### src/rtl/fetch_stage.sv
// Instruction fetch stage: PC register, IF/ID pipeline register, redirect/flush
// handling, misaligned-target pulse and a free-running stall-cycle counter.
module fetch_stage #(
  parameter logic [31:0] RESET_PC  = 32'h0000_0000,
  parameter logic [31:0] NOP_INSTR = 32'h0000_0013
) (
  input  logic        clk,
  input  logic        rst_n,
  input  logic        stall_i,
  input  logic        redirect_i,
  input  logic [31:0] redirect_target_i,
  input  logic [31:0] imem_rdata_i,
  output logic [31:0] imem_addr_o,
  output logic [31:0] instr_o,
  output logic [31:0] pc_o,
  output logic [31:0] pc_plus4_o,
  output logic        valid_o,
  output logic [6:0]  opcode_o,
  output logic [2:0]  funct3_o,
  output logic [6:0]  funct7_o,
  output logic        misalign_o,
  output logic [31:0] stall_cnt_o
);

  logic [31:0] pc_q, pc_d;
  logic [31:0] instr_q, instr_d;
  logic [31:0] id_pc_q, id_pc_d;
  logic [31:0] id_pc4_q, id_pc4_d;
  logic        valid_q, valid_d;
  logic        misalign_q, misalign_d;
  logic [31:0] stall_cnt_q, stall_cnt_d;
  logic [31:0] pc_plus4;

  assign pc_plus4 = pc_q + 32'd4;

  // Redirect wins over stall; bit 0 of the target is dropped, bit 1 only flags.
  always_comb begin
    pc_d        = pc_q;
    instr_d     = instr_q;
    id_pc_d     = id_pc_q;
    id_pc4_d    = id_pc4_q;
    valid_d     = valid_q;
    misalign_d  = 1'b0;
    stall_cnt_d = stall_cnt_q;
    if (redirect_i) begin
      pc_d       = {redirect_target_i[31:2], 2'b00};
      instr_d    = NOP_INSTR;
      id_pc_d    = 32'd0;
      id_pc4_d   = 32'd0;
      valid_d    = 1'b0;
      misalign_d = redirect_target_i[1];
    end else if (stall_i) begin
      stall_cnt_d = stall_cnt_q + 32'd1;
    end else begin
      pc_d     = pc_plus4;
      instr_d  = imem_rdata_i;
      id_pc_d  = pc_q;
      id_pc4_d = pc_plus4;
      valid_d  = 1'b1;
    end
  end

  always_ff @(posedge clk) begin
    if (!rst_n) begin
      pc_q        <= RESET_PC;
      instr_q     <= NOP_INSTR;
      id_pc_q     <= 32'd0;
      id_pc4_q    <= 32'd0;
      valid_q     <= 1'b0;
      misalign_q  <= 1'b0;
      stall_cnt_q <= 32'd0;
    end else begin
      pc_q        <= pc_d;
      instr_q     <= instr_d;
      id_pc_q     <= id_pc_d;
      id_pc4_q    <= id_pc4_d;
      valid_q     <= valid_d;
      misalign_q  <= misalign_d;
      stall_cnt_q <= stall_cnt_d;
    end
  end

  assign imem_addr_o = pc_q;
  assign instr_o     = instr_q;
  assign pc_o        = id_pc_q;
  assign pc_plus4_o  = id_pc4_q;
  assign valid_o     = valid_q;
  assign misalign_o  = misalign_q;
  assign stall_cnt_o = stall_cnt_q;
  assign opcode_o    = instr_q[6:0];
  assign funct3_o    = instr_q[14:12];
  assign funct7_o    = instr_q[31:25];

endmodule

### config.mk
export PLATFORM = ihp-sg13g2
export DESIGN_NAME = fetch_stage
export DESIGN_NICKNAME = d
export VERILOG_FILES = /design/src/rtl/fetch_stage.sv
export SDC_FILE = /design/constraint.sdc
export NUM_CORES = 1
export LEC_CHECK = 0
export BUFFER_PORTS_ARGS = -buffer_cell sg13g2_buf_2
export CORE_AREA = 18 18 249 137
export CTS_BUF_LIST = sg13g2_buf_2
export DETAILED_ROUTE_END_ITERATION = 10
export DIE_AREA = 0 0 267 155
export GPL_TIMING_DRIVEN = 0
export PLACE_DENSITY = 0.83
export SLEW_MARGIN = 20
export SYNTH_ARGS = -nofsm -noshare
export SYNTH_HDL_FRONTEND = slang
export SYNTH_SLANG_ARGS = --single-unit
### constraint.sdc
create_clock -name clk -period 2.1 [get_ports clk]
set_clock_uncertainty 0.1 [all_clocks]
set_input_delay 0.105 -clock clk [delete_from_list [all_inputs] [get_ports clk]]
set_output_delay 0.105 -clock clk [all_outputs]
set_load 0.01 [all_outputs]
Word-level counts from Yosys, hierarchy flattened. Cells that the tools add are included.

Input bits: 68. Logic and storage cells: 18. Output and inout bits: 179. Register bits after elaboration: 162.

Reductions and logical operators: 3. Add/subtract/negate cells: 2. Equal/unequal tests: 1. Bitwise gates (word level): 2. Multiplexer cells: 2.

Operators by type and width (number): $mux 32 (2); $add 32x1->32 const B (1); $add 32x3->32 const B (1); $reduce_and 2->1 (2); $ne 2x1->1 const B (1); $not 1->1 (2); $reduce_or 2->1 (1).

Logic depth before layout (Yosys ltp). Gate-level depths: netlist (run 1).

Depth in word-level cells: 3. Depth in mapped cells: 9. Mapped depth without buffers: 5.

Worst setup path before layout (run 1). No wires, ideal clock.

Path kind: register to register. From: register pc_q[2], in the netlist imem_addr_o[2]. To: register id_pc4_q[31], in the netlist pc_plus4_o[31]. Period minus slack after synthesis: 1.480 ns. Path buffers: 3. Data required time: 1.878 ns. Data arrival time: 1.258 ns. Setup time: 0.122 ns. Setup slack: 0.620 ns. Stages on the path, launching flop included: 9. Cells stage by stage: dfrbpq_1 > buf_16 > nand4_1 > buf_4 > nor4_2 > buf_8 > nand4_1 > xor2_1 > a21oi_2.

Cells in the longest elaborated chain, start to end: 1.

Ends and longest elaborated chain: from (decl) (RTL line 25) `logic [31:0] pc_q, pc_d;`; from (signal assigned) (RTL line 73) `pc_q <= pc_d;`; $add 32x3->32 (RTL line 34) `assign pc_plus4 = pc_q + 32'd4;`; to (signal assigned) (RTL line 76) `id_pc4_q <= id_pc4_d;`; to (decl) (RTL line 28) `logic [31:0] id_pc4_q, id_pc4_d;`.

No other way between the ends. A chain may end at the register's enable or synchronous reset.

==> results of run 1 <==
area by class of cell:
| class | instances | area (um^2) |
|---|---|---|
| buffer | 99 | 990.7 |
| clock buffer | 49 | 444.5 |
| clock inverter | 4 | 21.77 |
| fill | 1272 | 7317 |
| inverter | 12 | 67.13 |
| multi-input combinational | 574 | 5481 |
| sequential | 156 | 7642 |
| tie | 162 | 1176 |
| timing repair buffer | 372 | 3857 |
state kept, by name (all words and copies together), names as in the netlist:
name and count:
stall_cnt_o 32, valid_o 1, pc_o 30, pc_plus4_o 30, instr_o 32, imem_addr_o 30
misalign_o 1
report_power, final:
part / total, W / switching [W] / internal (W)
Combinational: 0.000602 / 0.000322 / 0.000279
Clock: 0.00122 / 0.000752 / 0.000466
Sequential: 0.00414 / 0.0000538 / 0.00409
Total: 0.00596 / 0.00113 / 0.00483
per-stage QoR:
| step | instances | util (%) | worst slack (ps) | hold slack, ps |
|---|---|---|---|---|
| finish | 1428 | 72.90 | 73.15 | 129.9 |
| global route | 1428 | 72.90 | 19.81 | 79.28 |
| detailed placement | 1289 | 66.16 | 96.46 | 173.6 |
| floorplan | 1003 | - | 619.9 | 103.9 |
| CTS | 1422 | 72.73 | 94.64 | 95.11 |
| global placement | 1240 | 64.85 | 385.8 | 170.2 |
worst max-delay path: cells and delay by family:
kind	cells	cell delay, ps
buffers and inverters	10	1930
and+or+nand+nor	1	110
AOI/OAI and AO/OA	1	70
cells by family after synthesis:
| logic type | after synthesis |
|---|---|
| xor gates and xnor gates | 78 |
| AOI/OAI and AO/OA | 187 |
| buffers and inverters | 111 |
| other | 2 |
| DFF | 156 |
| and+or+nand+nor | 309 |
worst max-delay path by stage:
stage / start / end / slack (ps)
CTS: imem_addr_o[6] / imem_addr_o[17] / 90
detailed placement: stall_i / pc_o[16] / 100
finish: stall_i / pc_o[16] / 70
floorplan: imem_addr_o[2] / pc_plus4_o[31] / 620
global placement: imem_addr_o[10] / pc_plus4_o[31] / 390
global route: stall_i / instr_o[29] / 20
cells in the mapped netlist (3+ instances only):
master / instances / area, um^2
and3_1: 3 / 38.10
nor2b_1: 7 / 63.50
buf_2: 6 / 54.43
inv_1: 11 / 59.88
nor4_2: 3 / 65.32
a21oi_1: 124 / 1125
nor3_1: 7 / 63.50
nor2_1: 51 / 370.1
or3_1: 10 / 127.0
nand3_1: 26 / 235.9
o21ai_1: 59 / 535.2
buf_8: 7 / 165.1
xnor2_1: 30 / 435.5
nand4_1: 29 / 315.7
xor2_1: 48 / 696.7
buf_4: 13 / 188.7
buf_1: 70 / 508.0
dfrbpq_1: 156 / 7642
and4_1: 5 / 72.58
and2_1: 19 / 172.4
nand2_1: 143 / 1038
layer usage:
| metal | vias to the layer above | global-route usage (%) |
|---|---|---|
| Metal1 | 3921 | - |
| Metal5 | - | 0.02466 |
| Metal2 | 3459 | 28.48 |
| Metal4 | 5 | 1.221 |
| Metal3 | 242 | 20.79 |
timing repair:
action / CTS / global route
resized for setup: 0 / 0
hold buffers: 80 / 0
hold endpoints to repair: 68 / 0
endpoints found under the setup margin: 0 / 9
setup buffers: 0 / 6
==> impl_metrics.tcl, run 1 <==
set metrics [dict create \
    fin_tns_setup_ps 0 \
    drt-total-wl_um 39620 \
    start_util_pct 52.58 \
    wire_per_inst_um 27.75 \
    min_to "instr_o[14]" \
    critical_path.max_fanout 8 \
    hold_viol 0 \
    synth_xor_xnor_area_share_pct 7.975 \
    layout_min_cycle_time_ps 2027 \
    worstRegToRegCells 9 \
    power.total_w 0.005959 \
    end_kind "flip-flop" \
    vias 7627 \
    vdd.ir_drop.worst_mv 9.754 \
    grt.overflow.total 0 \
    grt_pass1_vias 7916 \
    hold_start "imem_rdata_i[14]" \
    syn2layout_area_growth_pct 38.64 \
    status "complete, but fails checks" \
    rsz0062_at_grt "no" \
    grt_start_max_net_pins 17 \
    io_pins 247 \
    violations "max-fanout violations" \
    cts_tree "built" \
    ant_nets 0 \
    postSynthCellCount 843 \
    nets 1494 \
    fin_crit_sh_pct 96.52 \
    ys_seq_area_share_pct 53.83 \
    p_per_area_nw_per_um2 302.8 \
    p_leak_nw 575.4 \
    vias_per_cell 5.341 \
    drtIter0Drc 435 \
    hp-class "input pin to flip-flop" \
    drc 0 \
    clk_pin_slew_worst_paths_ps 70 \
    synth_comb_area_leader "simple AND/OR/NAND/NOR gates" \
    regToRegStartpoint "imem_addr_o[6]" \
    slew_violations 0 \
    cp.arrival_ps 2220 \
    placed_cell_area_um2 17860 \
    metal4WireLength_um 2059 \
    min_path_cells 4 \
    most-common-layout-cells "293 x buf_2, 156 x dfrbpq_1, 156 x tiehi" \
    num_tap_cells 0 \
    synthMuxAreaShare_pct 0 \
    core_um2 27000 \
    synth_area_per_cell_um2 16.84 \
    synth-seq-cells 156 \
    layout_commonest_cell "buf_2" \
    antenna_found_initial 0 \
    maxUsedRoutingLayer "Metal5" \
    die_x_um 267 \
    cts_inserted_buffers 49 \
    worst_setup_path_start_kind "input pin" \
    path_cells "dlygate4sd3_1 -> buf_2 -> buf_4 -> buf_1 -> inv_1 -> buf_1 -> buf_1 -> buf_1 -> buf_1 -> buf_1 -> nand2_1 -> a21oi_1" \
    clock-sinks 156 \
    synth_compound_area_share_pct 12.08 \
    drv_fanout 1 \
    synthSimpleGateAreaFrac_pct 18.56 \
    final-setup-viol-count 0 \
    timing.rr.end "imem_addr_o[17]" \
    maxCapViolCount 0 \
    timing.critical_path.mode_cell "buf_1" \
    die_h_um 155 \
    gp_congestion 0.5765 \
    cp_slowest_stage_delay_ps 360 \
    crit_slowest_cell "dlygate4sd3_1" \
    final_area_um2 19680 \
    ys_warn_count 1 \
    critPathRequiredTime_ps 2300 \
    drive_gt1_share_pct 22.48 \
    dr.pass1.iters 5 \
    clk_latency_ps 440 \
    synth_ff_type "dfrbpq_1" \
    synth_area_um2 14200 \
    grtUsageTotal_pct 12.37 \
    slew_headroom_pct 87.09 \
    antenna_cells 0 \
    io_buffers 237 \
    htreeDepth 5 \
    grt_pass1_wl_um 58380 \
    cts-root-buf "buf_2" \
    dieArea_um2 41390 \
    tightest_slew_ps 323.8 \
    critical_path_class "input pin to flip-flop" \
    route.metal3.wl_um 18320 \
    clockBufferDepth 3 \
    std_cell_rows 31 \
    r2r_slack_ps 170 \
    detailed_place_hpwl_um 29700 \
    routedLengthmetal2_um 19210 \
    ys_types 33 \
    fmax_mhz 493.4 \
]
Power figures use the tool's default switching activity.
==> run 2, diff against run 1 <==
--- a/config.mk
+++ b/config.mk
@@ -5,13 +5,14 @@
 export SDC_FILE = /design/constraint.sdc
 export NUM_CORES = 1
 export LEC_CHECK = 0
+export ABC_AREA = 1
 export BUFFER_PORTS_ARGS = -buffer_cell sg13g2_buf_2
-export CORE_AREA = 18 18 249 137
+export CORE_AREA = 18 18 239 132
 export CTS_BUF_LIST = sg13g2_buf_2
 export DETAILED_ROUTE_END_ITERATION = 10
-export DIE_AREA = 0 0 267 155
+export DIE_AREA = 0 0 257 150
 export GPL_TIMING_DRIVEN = 0
-export PLACE_DENSITY = 0.83
+export PLACE_DENSITY = 0.82
 export SLEW_MARGIN = 20
 export SYNTH_ARGS = -nofsm -noshare
 export SYNTH_HDL_FRONTEND = slang
==> run 2 against run 1 <==
Against the previous run:
- the flow finishes with violations (max-fanout violations, negative setup slack)
- critical path depth grew 5
- global-route usage fell by 0.35 points
- sequential power hardly changed
- area after synthesis down 12%
- highest routed layer unchanged
- utilization is 3.2 points higher
- sequential cell count stayed put
- worst setup slack got worse by 380 ps
==> impl_metrics.tcl, run 2 <==
set metrics [dict create \
    timing.rr.end "pc_plus4_o[27]" \
    path_buf_inv 5 \
    yosysTopAreaCell "dfrbpq_1" \
    detailed_place_hpwl_um 25550 \
    synth_top_area_share_pct 61.25 \
    vias 7452 \
    status "complete, but fails checks" \
    postSynthCellCount 765 \
    slew_headroom_pct 90.17 \
    nets 1452 \
    grt_start_max_net_pins 17 \
    drtIter0Drc 513 \
    min_to "pc_o[31]" \
    grtUsageTotal_pct 12.02 \
    die_h_um 150 \
    cp.arrival_ps 2600 \
    ant_nets 0 \
    io_pins 247 \
    layout_commonest_cell "buf_2" \
    tightest_slew_ps 246.6 \
    maxCapViolCount 0 \
    cts-root-buf "buf_2" \
    synth-seq-cells 156 \
    dieArea_um2 38550 \
    antenna_cells 0 \
    critical_path.max_fanout 3 \
    critPathRequiredTime_ps 2290 \
    violations "max-fanout violations, negative setup slack" \
    post-synth-top-count-cell "dfrbpq_1" \
    cts_tree "built" \
    clockBufferDepth 3 \
    die_x_um 257 \
    worst_setup_path_start_kind "flip-flop" \
    metal4WireLength_um 2573 \
    hold_start "stall_i" \
    ys_seq_area_share_pct 61.25 \
    drv_fanout 1 \
    std_cell_rows 29 \
    finish.utilization_pct 76.05 \
    hp-class "input pin to flip-flop" \
    vdd.ir_drop.worst_mv 4.113 \
    antenna_found_initial 0 \
    io_buffers 239 \
    fin_tns_setup_ps -3509 \
    ys_warn_count 1 \
    path_cells "inv_4 -> nor3_2 -> nand4_1 -> buf_2 -> nor3_2 -> nand4_1 -> buf_2 -> nor3_2 -> nand4_1 -> nor3_2 -> buf_1 -> nand4_1 -> nor3_2 -> buf_2 -> a21oi_1 -> o21ai_1 -> o21ai_1" \
    dr.pass1.iters 5 \
    critical_path_class "flip-flop to flip-flop" \
    grt_pass1_vias 7235 \
    ys_types 32 \
    crit_start "imem_addr_o[5]" \
    layout_min_cycle_time_ps 2405 \
    critPathTopFamily "simple AND/OR/NAND/NOR gates" \
    drive_gt1_share_pct 26.03 \
    synth_ff_type "dfrbpq_1" \
    regToRegStartpoint "imem_addr_o[5]" \
    route.metal3.wl_um 12810 \
    num_tap_cells 0 \
    fin_crit_sh_pct 114.5 \
    r2r_slack_ps -300 \
    crit_slowest_cell "dfrbpq_2" \
    gp_congestion 0.5070 \
    clock-sinks 156 \
    syn2layout_area_growth_pct 47.20 \
    p_leak_nw 495.7 \
    rsz0062_at_grt "yes" \
    fmax_mhz 415.9 \
    wire_per_inst_um 26.07 \
    min_path_cells 5 \
    drt-total-wl_um 36170 \
    drc 0 \
    synth_commonest_cells "156 x dfrbpq_1, 133 x inv_1, 119 x nand2_1" \
    worstRegToRegCells 17 \
    start_util_pct 51.66 \
    final-setup-viol-count 18 \
    maxUsedRoutingLayer "Metal5" \
    cp_slowest_stage_delay_ps 220 \
    clk_latency_ps 430 \
    core_um2 24150 \
    slew_violations 0 \
    timing.critical_path.mode_cell "nor3_2" \
    grt.overflow.total 0 \
    synth_area_per_cell_um2 16.31 \
    hold_viol 0 \
    synth_area_um2 12480 \
    routedLengthmetal2_um 20720 \
    end_kind "flip-flop" \
    synth_area_leaders "dfrbpq_1 61%, nand2_1 6.9%, o21ai_1 6.7%" \
    grt_pass1_wl_um 52980 \
    vias_per_cell 5.373 \
    most-common-layout-cells "297 x buf_2, 156 x tiehi, 144 x dfrbpq_1" \
    p_per_area_nw_per_um2 316.1 \
    clk_pin_slew_worst_paths_ps 70 \
    setup_ws_ps -304.6 \
    htreeDepth 5 \
    cts_inserted_buffers 49 \
]
-- run 2: kinds of logic after synthesis --
group | synth area share (%)
AND/OR/NAND/NOR | 16.71
buffers and inverters | 9.264
flip-flops | 61.25
AO/OA/AOI/OAI | 12.54
other | 0.1163
XOR/XNOR | 0.1163
-- run 2: metal layers --
layer | GRT usage [%] | up-vias
Metal2 | 34.04 | 3436
Metal3 | 15.66 | 351
Metal4 | 0.7911 | 11
Metal1 | - | 3654
Metal5 | 0 | -
-- run 2: repair_timing --
action,4_1_cts,5_1_grt
endpoints found under the setup margin,31,51
hold buffers,70,0
gates resized for setup,30,26
setup buffers,44,34
hold endpoints to repair,74,0
gates cloned,0,0
pin swaps,10,14
-- run 2: how the worst max path moves through the flow --
stage / depth (start not counted) / end
after floorplan: 13 / pc_plus4_o[29]
after global placement: 13 / pc_plus4_o[29]
after CTS: 15 / imem_addr_o[30]
after global routing: 17 / pc_plus4_o[27]
final: 17 / pc_plus4_o[27]
after detailed placement: 13 / imem_addr_o[30]
-- run 2: power breakdown --
group | switching [W] | total, W | internal (W)
Combinational | 0.000254 | 0.000465 | 0.000211
Clock | 0.000731 | 0.00121 | 0.000475
Sequential | 0.0000458 | 0.00414 | 0.00409
-- run 2: per-stage QoR --
step                      area [um^2]  hold slack (ps)  power [W]  cells  setup WS, ps
after floorplan                 13650            81.60   0.004364    925        -52.84
after global placement          15810            162.6   0.004533   1164        -544.0
after detailed placement        16050            167.5   0.004560   1197        -626.4
after CTS                       18120            5.388   0.005780   1364        -218.0
after global routing            18370            13.00   0.005987   1387        -475.4
final                           18370            24.24   0.005807   1387        -304.6
-- run 2: final cells by class --
cell class                 instances  area, um^2
multi-input combinational        418        3785
buffer                            55       424.6
fill                            1004        5784
sequential                       156        7664
timing repair buffer             408        4091
tie                              162        1176
inverter                         134       751.2
clock buffer                      50       453.6
clock inverter                     4       21.77
-- run 2: worst min-delay path: cells and delay by family --
kind	cells	cell delay (ps)
compound gates	2	120
buf+inv	3	270
